### src/rtl/spi_pwm_csr.sv
// SPI byte-stream register file driving N_CH PWM channels.
// Each channel's duty and period changes are shadowed until the counter wraps.
module spi_pwm_csr #(
  parameter int unsigned N_CH      = 7,
  parameter int unsigned DATA_W    = 16,
  parameter int unsigned PRESC_DIV = 1
) (
  input  logic            sys_clk,
  input  logic            rst,
  input  logic [7:0]      data_in,
  input  logic            data_rdy,
  input  logic            cs_active,
  output logic [7:0]      data_out,
  output logic            data_latch,
  output logic            err,
  output logic [N_CH-1:0] chip_out
);

  localparam int unsigned NB = DATA_W / 8;
  localparam int unsigned BW = $clog2(NB + 1);
  localparam int unsigned PW = (PRESC_DIV > 1) ? $clog2(PRESC_DIV) : 1;

  typedef enum logic [2:0] {StIdle, StWr, StRd, StDone, StErr} state_e;

  state_e            state_q, state_d;
  logic [BW-1:0]     byte_cnt_q, byte_cnt_d;
  logic [DATA_W-1:0] shift_q, shift_d;
  logic [DATA_W-1:0] rd_buf_q, rd_buf_d;
  logic [7:0]        data_out_q, data_out_d;
  logic              latch_q, latch_d;
  logic              err_q, err_d;
  logic [4:0]        ch_q, ch_d;
  logic [1:0]        reg_q, reg_d;

  logic              strobe, hdr_bad, wr_fire, tick;
  logic [4:0]        hdr_ch;
  logic [1:0]        hdr_reg;
  logic [DATA_W-1:0] wr_val, rd_val;
  logic [PW-1:0]     presc_q;

  logic [DATA_W-1:0] duty_q      [N_CH];
  logic [DATA_W-1:0] period_q    [N_CH];
  logic [DATA_W-1:0] duty_sh_q   [N_CH];
  logic [DATA_W-1:0] period_sh_q [N_CH];
  logic [DATA_W-1:0] cnt_q       [N_CH];
  logic [N_CH-1:0]   en_q, inv_q;

  // A strobe while cs_active is low belongs to no frame and is dropped.
  assign strobe  = data_rdy & cs_active;
  assign hdr_ch  = data_in[6:2];
  assign hdr_reg = data_in[1:0];
  assign hdr_bad = (32'(hdr_ch) >= N_CH) || (hdr_reg == 2'd3);
  assign wr_val  = (shift_q << 8) | DATA_W'(data_in);

  // Reads see the pending (last written) values, not the shadows.
  always_comb begin
    rd_val = '0;
    for (int unsigned i = 0; i < N_CH; i++) begin
      if (32'(hdr_ch) == i) begin
        case (hdr_reg)
          2'd0:    rd_val = duty_q[i];
          2'd1:    rd_val = period_q[i];
          2'd2:    rd_val = DATA_W'({inv_q[i], en_q[i]});
          default: rd_val = '0;
        endcase
      end
    end
  end

  always_ff @(posedge sys_clk) begin
    if (rst) state_q <= StIdle;
    else     state_q <= state_d;
  end

  always_comb begin
    state_d = state_q;
    if (!cs_active) begin
      state_d = StIdle;
    end else begin
      unique case (state_q)
        StIdle: if (data_rdy) state_d = hdr_bad ? StErr : (data_in[7] ? StWr : StRd);
        StWr:   if (data_rdy && byte_cnt_q == BW'(NB - 1)) state_d = StDone;
        StRd: begin
          if (byte_cnt_q == BW'(NB) || (data_rdy && byte_cnt_q == BW'(NB - 1))) begin
            state_d = StDone;
          end
        end
        default: state_d = state_q;
      endcase
    end
  end

  always_comb begin
    byte_cnt_d = byte_cnt_q;
    shift_d    = shift_q;
    rd_buf_d   = rd_buf_q;
    data_out_d = data_out_q;
    latch_d    = 1'b0;
    err_d      = err_q;
    ch_d       = ch_q;
    reg_d      = reg_q;
    wr_fire    = 1'b0;
    if (strobe) begin
      unique case (state_q)
        StIdle: begin
          byte_cnt_d = '0;
          ch_d       = hdr_ch;
          reg_d      = hdr_reg;
          err_d      = hdr_bad;
          if (!hdr_bad && !data_in[7]) begin
            data_out_d = rd_val[DATA_W-1 -: 8];
            rd_buf_d   = rd_val << 8;
            latch_d    = 1'b1;
            byte_cnt_d = BW'(1);
          end
        end
        StWr: begin
          shift_d    = wr_val;
          byte_cnt_d = byte_cnt_q + BW'(1);
          wr_fire    = (byte_cnt_q == BW'(NB - 1));
        end
        StRd: begin
          if (byte_cnt_q < BW'(NB)) begin
            data_out_d = rd_buf_q[DATA_W-1 -: 8];
            rd_buf_d   = rd_buf_q << 8;
            latch_d    = 1'b1;
            byte_cnt_d = byte_cnt_q + BW'(1);
          end
        end
        default: ;
      endcase
    end
  end

  always_ff @(posedge sys_clk) begin
    if (rst) begin
      byte_cnt_q <= '0;
      shift_q    <= '0;
      rd_buf_q   <= '0;
      data_out_q <= '0;
      latch_q    <= 1'b0;
      err_q      <= 1'b0;
      ch_q       <= '0;
      reg_q      <= '0;
    end else begin
      byte_cnt_q <= byte_cnt_d;
      shift_q    <= shift_d;
      rd_buf_q   <= rd_buf_d;
      data_out_q <= data_out_d;
      latch_q    <= latch_d;
      err_q      <= err_d;
      ch_q       <= ch_d;
      reg_q      <= reg_d;
    end
  end

  always_ff @(posedge sys_clk) begin
    for (int unsigned i = 0; i < N_CH; i++) begin
      if (rst) begin
        duty_q[i]   <= '0;
        period_q[i] <= '1;
        en_q[i]     <= 1'b0;
        inv_q[i]    <= 1'b0;
      end else if (wr_fire && 32'(ch_q) == i) begin
        case (reg_q)
          2'd0: duty_q[i]   <= wr_val;
          2'd1: period_q[i] <= wr_val;
          2'd2: begin
            en_q[i]  <= wr_val[0];
            inv_q[i] <= wr_val[1];
          end
          default: ;
        endcase
      end
    end
  end

  assign tick = (presc_q == PW'(PRESC_DIV - 1));

  always_ff @(posedge sys_clk) begin
    if (rst)       presc_q <= '0;
    else if (tick) presc_q <= '0;
    else           presc_q <= presc_q + PW'(1);
  end

  always_ff @(posedge sys_clk) begin
    for (int unsigned i = 0; i < N_CH; i++) begin
      if (rst) begin
        cnt_q[i]       <= '0;
        duty_sh_q[i]   <= '0;
        period_sh_q[i] <= '1;
      end else if (!en_q[i]) begin
        cnt_q[i]       <= '0;
        duty_sh_q[i]   <= duty_q[i];
        period_sh_q[i] <= period_q[i];
      end else if (tick) begin
        if (cnt_q[i] == period_sh_q[i]) begin
          cnt_q[i]       <= '0;
          duty_sh_q[i]   <= duty_q[i];
          period_sh_q[i] <= period_q[i];
        end else begin
          cnt_q[i] <= cnt_q[i] + DATA_W'(1);
        end
      end
    end
  end

  always_comb begin
    chip_out = '0;
    for (int unsigned i = 0; i < N_CH; i++) begin
      chip_out[i] = (en_q[i] & (cnt_q[i] < duty_sh_q[i])) ^ inv_q[i];
    end
  end

  assign data_out   = data_out_q;
  assign data_latch = latch_q;
  assign err        = err_q;

endmodule

### config.mk
export PLATFORM = asap7
export DESIGN_NAME = spi_pwm_csr
export DESIGN_NICKNAME = d
export VERILOG_FILES = /design/src/rtl/spi_pwm_csr.sv
export SDC_FILE = /design/constraint.sdc
export NUM_CORES = 1
export LEC_CHECK = 0
export BUFFER_PORTS_ARGS = -buffer_cell BUFx2_ASAP7_75t_R
export CAP_MARGIN = 20
export CORE_MARGIN = 2
export CORE_UTILIZATION = 55
export CORNER = BC
export CTS_CLUSTER_SIZE = 28
export DETAILED_ROUTE_END_ITERATION = 16
export GPL_TIMING_DRIVEN = 0
export HOLD_SLACK_MARGIN = 2.0
export PLACE_DENSITY = 0.73
export SLEW_MARGIN = 20
export SYNTH_ARGS = -nofsm -noshare
export SYNTH_HDL_FRONTEND = slang
export SYNTH_SLANG_ARGS = --single-unit
### constraint.sdc
# times in ps, capacitances in fF
create_clock -name sys_clk -period 373 [get_ports sys_clk]
set_clock_uncertainty 15 [all_clocks]
set_input_delay 93.25 -clock sys_clk [delete_from_list [all_inputs] [get_ports sys_clk]]
set_output_delay 93.25 -clock sys_clk [all_outputs]
set_load 2 [all_outputs]
==> impl_metrics.csv, run 1 <==
group,metric,value,unit
sta,drv_slew,0,
setup_path,required,265,ps
placement,place_ws,-20.3,ps
setup_path,cp_top_family,"simple AND/OR/NAND/NOR gates",
detailed_routing,wl,11900,um
sta,setup_viol,7,
detailed_routing,post_drt_wl_per_cell,3.48,um
floorplan,fp.dieW,31.8,um
global_route,grt_pass1_wl,16900,um
finish,post-route-util,59.5,%
finish,diodes,0,
pwr,p_seq_share,54.4,%
detailed_routing,vias_per_cell,9.03,
detailed_routing,vias,30900,
yosys,syn-instance-count,3011,
setup_path,crit_chain,"AO222x2 > OR4x1 > OR4x1 > OR4x1 > OA222x2 > AND3x1 > BUFx3",
pwr,p_switching,1.05,mW
job,maxCapViolCount,0,
sta,relSlewSlack,71.3,%
min_path,hp-class,"reg2reg",
yosys,synth_seq_cells,613,
setup_path,cpMostUsedCell,"OR4x1",
global_route,grt_remaining_overflow,0,
global_route,grt_util_all_layers,13.6,%
sta,holdWs,16.9,ps
sta,period_minus_slack,402,ps
yosys,synth_comb_area_leader,"compound AO/OA/AOI/OAI gates",
yosys,ys_seq_area_share,42.1,%
yosys,yosys_most_used_dff,"DFFHQNx1",
floorplan,start_util,55.6,%
yosys,netlist_area,425,sq um
pwr,clkPwrFrac,40.4,%
global_route,grt_max_degree,26,
setup_path,slowest_delay,51,ps
floorplan,ios,29,
floorplan,num_rows,102,
detailed_routing,remaining_drc_errors,0,
floorplan,fp.dieArea,1010,sq um
clock_network,clkLatencyLatePin,84,ps
clock_network,cts_hold_buf,0,
placement,io_buffers,24,
yosys,ys_types,41,
clock_network,cts_buffer_depth,3,
pwr,p_sw_share,23.2,%
global_route,grt_pass1_vias,26800,
clock_network,htree_levels,1,
finish,nNetsFinal,3152,
sta,clock.fmax,2490,MHz
yosys,synth_xor_xnor_area_share,6.27,%
clock_network,cts_tree,"built",
setup_path,crit_buf_inv,1,
pwr,p_int,3.50,mW
clock_network,cts_made_buffers,31,
placement,globalplace.congestion,0.702,
yosys,synth_fp_nets,3023,
pwr,power.density,10000,nW/um^2
pwr,p_leak,309,nW
clock_network,root_buffer,"BUFx8",
outcome,violations,"negative setup slack",
placement,hpwl,8820,um
sta,hold_viol,0,
finish,syn_to_final_growth,7.01,%
detailed_routing,drt_iter0_markers,859,
detailed_routing,postRouteAntennaNets,0,
finish,instances_no_fill,3420,
floorplan,coreArea,763,sq um
clock_network,clk_pin_slew_worst_paths,15,ps
yosys,postSynth.asyncResetShare,0,%
sta,fin_crit_sh,108,%
placement,placed_area,434,sq um
setup_path,critPathArrivalTime,294,ps
pwr,combPwrFrac,5.1,%
yosys,synth_fa_ha_area_share,0.742,%
sta,worstMarginPinSlew,91.9,ps
setup_path,cp-end-kind,"output port",
yosys,synth_area_per_cell,0.141,sq um
sta,rsz0062_at_grt,"true",
yosys,yosys_warnings,1,
yosys,synth_compound_area_share,26.0,%
finish,fin_area,454,sq um
floorplan,die-height,31.8,um
setup_path,critPathMaxFanout,5,
sta,setup_ws,-29.4,ps
outcome,status,"finished, violations left",
setup_path,startpoint_type,"flip-flop",
placement,dp_cells,3291,
pwr,irDropWorstVdd,5.67,mV
yosys,synth_simple_gate_area_share,18.3,%
setup_path,slowest_stage,"DFFHQNx2",
setup_path,critical_path_class,"reg2out",
clock_network,cts_sinks,613,
detailed_routing,first_pass_iters,4,
finish,layout-drive-gt1-share,30.2,%
-- per-layer routing --
metal | track usage, % | routed length (um)
M2 | 30.3 | 4010
M3 | 27.8 | 5750
M4 | 4.30 | 1570
M5 | 3.56 | 502
M6 | 0.229 | 41
M7 | 0.347 | 34
-- cell type report --
class,count,area [sq um]
clock buffer,50,12.6
buffer,228,17.0
inverter,243,10.7
multi-input combinational,1920,218
tie,1,0.0437
sequential,613,179
clock inverter,7,0.569
fill,3770,309
timing repair buffer,102,8.85
tap,256,7.46
-- cell usage in the layout, fill, tap and decap left out, drive strengths merged, types with 20 or more instances in the layout --
master,instances
DFFHQN,613
BUF,380
INV,250
AND3,207
OR3,197
NAND2,176
XNOR2,155
OAI21,146
OAI22,132
AOI22,131
AOI21,105
OA211,94
AND2,76
AO21,74
NOR2,55
OA22,51
OR2,48
OA21,47
AO22,35
OR4,30
AND4,27
MAJ,24
OR5,20
-- metrics by stage --
step           power [mW]  TNS, ps
6_report             4.55     -123
5_1_grt              4.61     -172
4_1_cts              4.54     -160
3_5_place_dp         2.79     -875
3_3_place_gp         2.79     -748
2_1_floorplan        2.74        0
-- cells in the mapped netlist, drive strengths merged (11+ instances only) --
master	n	area [sq um]
BUF	234	17.3
AO22	35	4.59
OA211	94	11.0
NAND2	176	15.4
AND2	76	6.71
OR5	20	2.33
MAJ	24	3.15
OR4	30	3.06
OAI22	132	19.2
OA222	11	1.92
AND4	27	2.76
AO21	74	6.47
AO221	15	2.19
OR3	197	17.2
INV	243	10.6
XNOR2	155	24.9
OR2	48	4.20
AND3	207	18.1
NOR2	55	4.81
AOI21	105	12.2
DFFHQN	613	179
AO32	17	1.98
OAI21	146	17.0
OA21	47	4.80
OA22	51	7.44
AOI22	131	19.1
AND5	12	1.40
XOR2	11	1.76
-- flip-flops by register name, summed over array words and instances (netlist names), 8 cells and up --
name	flops
duty_sh_q	112
duty_q	112
period_q	112
cnt_q	112
rd_buf_q	8
data_out	8
period_sh_q	112
shift_q	8
-- repair_timing --
action / CTS / global route
pin swaps: 34 / 19
endpoints found under the setup margin: 7 / 7
setup buffers: 53 / 25
gates resized for setup: 54 / 9
-- power groups by stage --
stage	Sequential [mW]	Clock, mW	Combinational, mW
final	2.48	1.84	0.232
after detailed placement	2.57	0	0.224
after global routing	2.47	1.90	0.233
after global placement	2.57	0	0.223
after CTS	2.48	1.83	0.224
after floorplan	2.57	0	0.168
-- cells by family after synthesis --
kind of cell               count (synthesis)
DFF                                      613
adders and majority gates                 24
xor gates and xnor gates                 166
and+or+nand+nor                          858
buffers and inverters                    477
AOI/OAI and AO/OA                        872
other                                      1
-- final timing paths --
check                                          to  cells past startpoint  slack (ps)            from
worst max-delay path                  chip_out[2]                      7         -29    cnt_q[2][10]
worst min-delay path            period_sh_q[5][3]                      1          17  period_q[5][3]
worst max register to register     period_q[3][9]                     10          34      state_q[2]
worst min register to register  period_sh_q[5][3]                      1          17  period_q[5][3]
No activity file was read; power rests on OpenSTA's default activity.
==> run 2, diff against run 1 <==
--- a/config.mk
+++ b/config.mk
@@ -5,6 +5,7 @@
 export SDC_FILE = /design/constraint.sdc
 export NUM_CORES = 1
 export LEC_CHECK = 0
+export ABC_AREA = 1
 export BUFFER_PORTS_ARGS = -buffer_cell BUFx2_ASAP7_75t_R
 export CAP_MARGIN = 20
 export CORE_MARGIN = 2
@@ -14,6 +15,7 @@
 export DETAILED_ROUTE_END_ITERATION = 16
 export GPL_TIMING_DRIVEN = 0
 export HOLD_SLACK_MARGIN = 2.0
+export MAX_ROUTING_LAYER = M5
 export PLACE_DENSITY = 0.73
 export SLEW_MARGIN = 20
 export SYNTH_ARGS = -nofsm -noshare
==> impl_metrics.csv, run 2 <==
group,metric,value,unit
yosys,netlist_area,462,sq um
pwr,p_int,3.56,mW
sta,fin_crit_sh,101,%
setup_path,slowest_stage,"DFFHQNx1",
setup_path,cp-end-kind,"output port",
yosys,synth_area_per_cell,0.136,sq um
sta,setup_ws,-5.19,ps
global_route,grt_util_all_layers,16.0,%
detailed_routing,wl_m4,1300,um
yosys,yosys-top-cells-count,"DFFHQNx1 (613), INVx1 (457), NAND2x1 (325), NOR2x1 (233), OAI21x1 (228)",
finish,layout_commonest_cell,"DFFHQNx1",
finish,layout-drive-gt1-share,25.9,%
yosys,yosys.area.top_type_share,38.7,%
detailed_routing,first_pass_iters,7,
finish,mostFrequentLayoutCells,"DFFHQNx1 (589), INVx1 (423), NAND2x1 (323), NOR2x1 (232), OAI21x1 (228)",
setup_path,required,265,ps
detailed_routing,wl,11400,um
finish,instances_no_fill,3842,
clock_network,clkLatencyLatePin,76,ps
placement,io_buffers,26,
detailed_routing,vias,31400,
setup_path,r2r-end,"cnt_q[6][11]",
pwr,irDropWorstVdd,4.66,mV
yosys,postSynth.asyncResetShare,0,%
yosys,yosys_warnings,1,
yosys,yosys-top-cells-area,"DFFHQNx1 (39%), NAND2x1 (6.2%), OAI21x1 (5.8%)",
pwr,p_sw_share,25.0,%
global_route,grt_max_degree,28,
setup_path,critPathMaxFanout,3,
setup_path,reg2reg_depth,7,
detailed_routing,wl_m3,5730,um
clock_network,clk_pin_slew_worst_paths,19,ps
min_path,hp-class,"reg2reg",
yosys,ys_types,43,
detailed_routing,post_drt_wl_per_cell,2.97,um
clock_network,cts_buffer_depth,3,
placement,hpwl,8610,um
yosys,syn-instance-count,3403,
yosys,synth_seq_cells,613,
setup_path,reg2reg_slack,40,ps
setup_path,r2r_start,"presc_q",
setup_path,critical_path_class,"reg2out",
detailed_routing,postRouteAntennaNets,0,
placement,placed_area,472,sq um
pwr,combPwrFrac,6.5,%
pwr,p_leak,331,nW
pwr,power.density,9550,nW/um^2
yosys,synth_most_common_cell,"DFFHQNx1",
clock_network,cts_tree,"built",
outcome,violations,"negative setup slack",
floorplan,ios,29,
finish,syn_to_final_growth,7.50,%
finish,nNetsFinal,3563,
setup_path,endpoint,"chip_out[0]",
detailed_routing,vias_per_cell,8.17,
floorplan,num_rows,106,
setup_path,slowest_delay,49,ps
sta,rsz0062_at_grt,"true",
sta,hold_viol,0,
setup_path,critPathArrivalTime,270,ps
floorplan,start_util,55.9,%
global_route,grt_pass1_vias,27400,
sta,worstMarginPinSlew,140,ps
sta,drv_slew,0,
clock_network,htree_levels,2,
detailed_routing,drt_iter0_markers,728,
setup_path,startpoint_type,"flip-flop",
yosys,synth_top_area_cell,"DFFHQNx1",
clock_network,root_buffer,"BUFx8",
detailed_routing,m2_length,4180,um
floorplan,die-height,33.0,um
pwr,p_switching,1.18,mW
pwr,clkPwrFrac,40.9,%
detailed_routing,remaining_drc_errors,0,
sta,relSlewSlack,56.2,%
sta,clock.fmax,2640,MHz
clock_network,cts_sinks,613,
setup_path,crit_start,"duty_sh_q[0][14]",
sta,period_minus_slack,378,ps
floorplan,coreArea,827,sq um
outcome,status,"finished, violations left",
setup_path,crit_chain,"AND2x4 > OR4x1 > OR3x1 > OAI21x1 > AOI21x1 > NAND2x1 > XOR2x2 > BUFx6f",
yosys,synth_fp_nets,3415,
placement,dp_cells,3695,
floorplan,fp.dieArea,1090,sq um
yosys,ys_seq_area_share,38.7,%
yosys,yosys_most_used_dff,"DFFHQNx1",
finish,fin_area,497,sq um
pwr,power,4.74,mW
floorplan,fp.dieW,33.0,um
sta,setup_viol,2,
clock_network,cts_made_buffers,34,
placement,globalplace.congestion,0.796,
finish,fill_cells,4099,
job,maxCapViolCount,0,
global_route,grt_pass1_wl,16500,um
global_route,grt_remaining_overflow,0,
finish,diodes,0,
pwr,p_seq_share,52.5,%
==> run 2: cells by family after synthesis <==
family          share of synthesized area (%)
simple gates                             20.7
flops                                    38.7
fa+ha+maj                               0.937
buf+inv                                  7.66
xor+xnor                                 6.42
other cells                           0.00947
compound gates                           25.5
==> run 2: worst max-delay path: cells and delay by family, from the launching register on <==
kind | cells | cell delay (ps)
AOI/OAI and AO/OA | 2 | 21
xor gates and xnor gates | 1 | 28
buffers and inverters | 1 | 13
and+or+nand+nor | 4 | 84
DFF | 1 | 49
==> run 2: what timing repair did <==
| item | CTS | global route |
|---|---|---|
| hold buffers | 0 | 0 |
| setup endpoints to repair | 7 | 7 |
| gates cloned | 0 | 0 |
| resized for setup | 74 | 22 |
| pin swaps | 22 | 20 |
| setup buffers | 65 | 22 |
==> run 2: worst min path at each step <==
stage | cells past startpoint | from | slack [ps] | to
after floorplan | 1 | duty_q[3][10] | 18 | duty_q[3][10]
after global placement | 1 | duty_q[0][10] | 19 | duty_q[0][10]
after detailed placement | 1 | duty_q[3][5] | 19 | duty_q[3][5]
after CTS | 1 | duty_q[6][11] | 19 | duty_sh_q[6][11]
after global routing | 1 | duty_q[0][10] | 20 | duty_q[0][10]
final | 1 | duty_q[6][11] | 18 | duty_sh_q[6][11]
==> run 2: cell type report <==
cell class,instances,area [sq um],area share (%)
Buffer,192,15.4,3.10
Timing Repair Buffer,113,9.90,1.99
Inverter,460,20.7,4.17
Tap cell,266,7.76,1.56
Multi-Input combinational cell,2136,248,50.0
Clock buffer,43,12.5,2.52
Sequential cell,613,179,36.1
Clock inverter,18,2.86,0.575
Tie cell,1,0.0437,0.00881
==> run 2: layer usage <==
| metal | vias up | part of all wire (%) | GRT usage, % |
|---|---|---|---|
| M1 | 11600 | - | - |
| M2 | 17500 | 37 | 28.9 |
| M3 | 2062 | 50 | 26.1 |
| M4 | 188 | 11 | 2.82 |
| M5 | 0 | 1.7 | 1.44 |
| M6 | 0 | 0 | - |
| M7 | - | 0 | - |
==> run 2: stage by stage <==
stage          worst slack [ps]  TNS, ps  util [%]  hold WS [ps]
5_1_grt                   -16.2    -67.0      60.1          19.9
3_5_place_dp              -20.5     -123      57.0          19.3
6_report                  -5.19    -7.16      60.1          17.7
2_1_floorplan              52.8        0         -          18.4
4_1_cts                   -14.2    -27.0      59.8          19.1
3_3_place_gp              -20.3     -121      57.0          19.2
==> run 2: power by group through the flow <==
stage,Sequential [mW],Clock (mW),Combinational [mW]
after floorplan,2.58,0,0.236
after global placement,2.58,0,0.299
after detailed placement,2.58,0,0.302
after CTS,2.50,1.94,0.302
after global routing,2.49,2.00,0.313
final,2.49,1.94,0.310
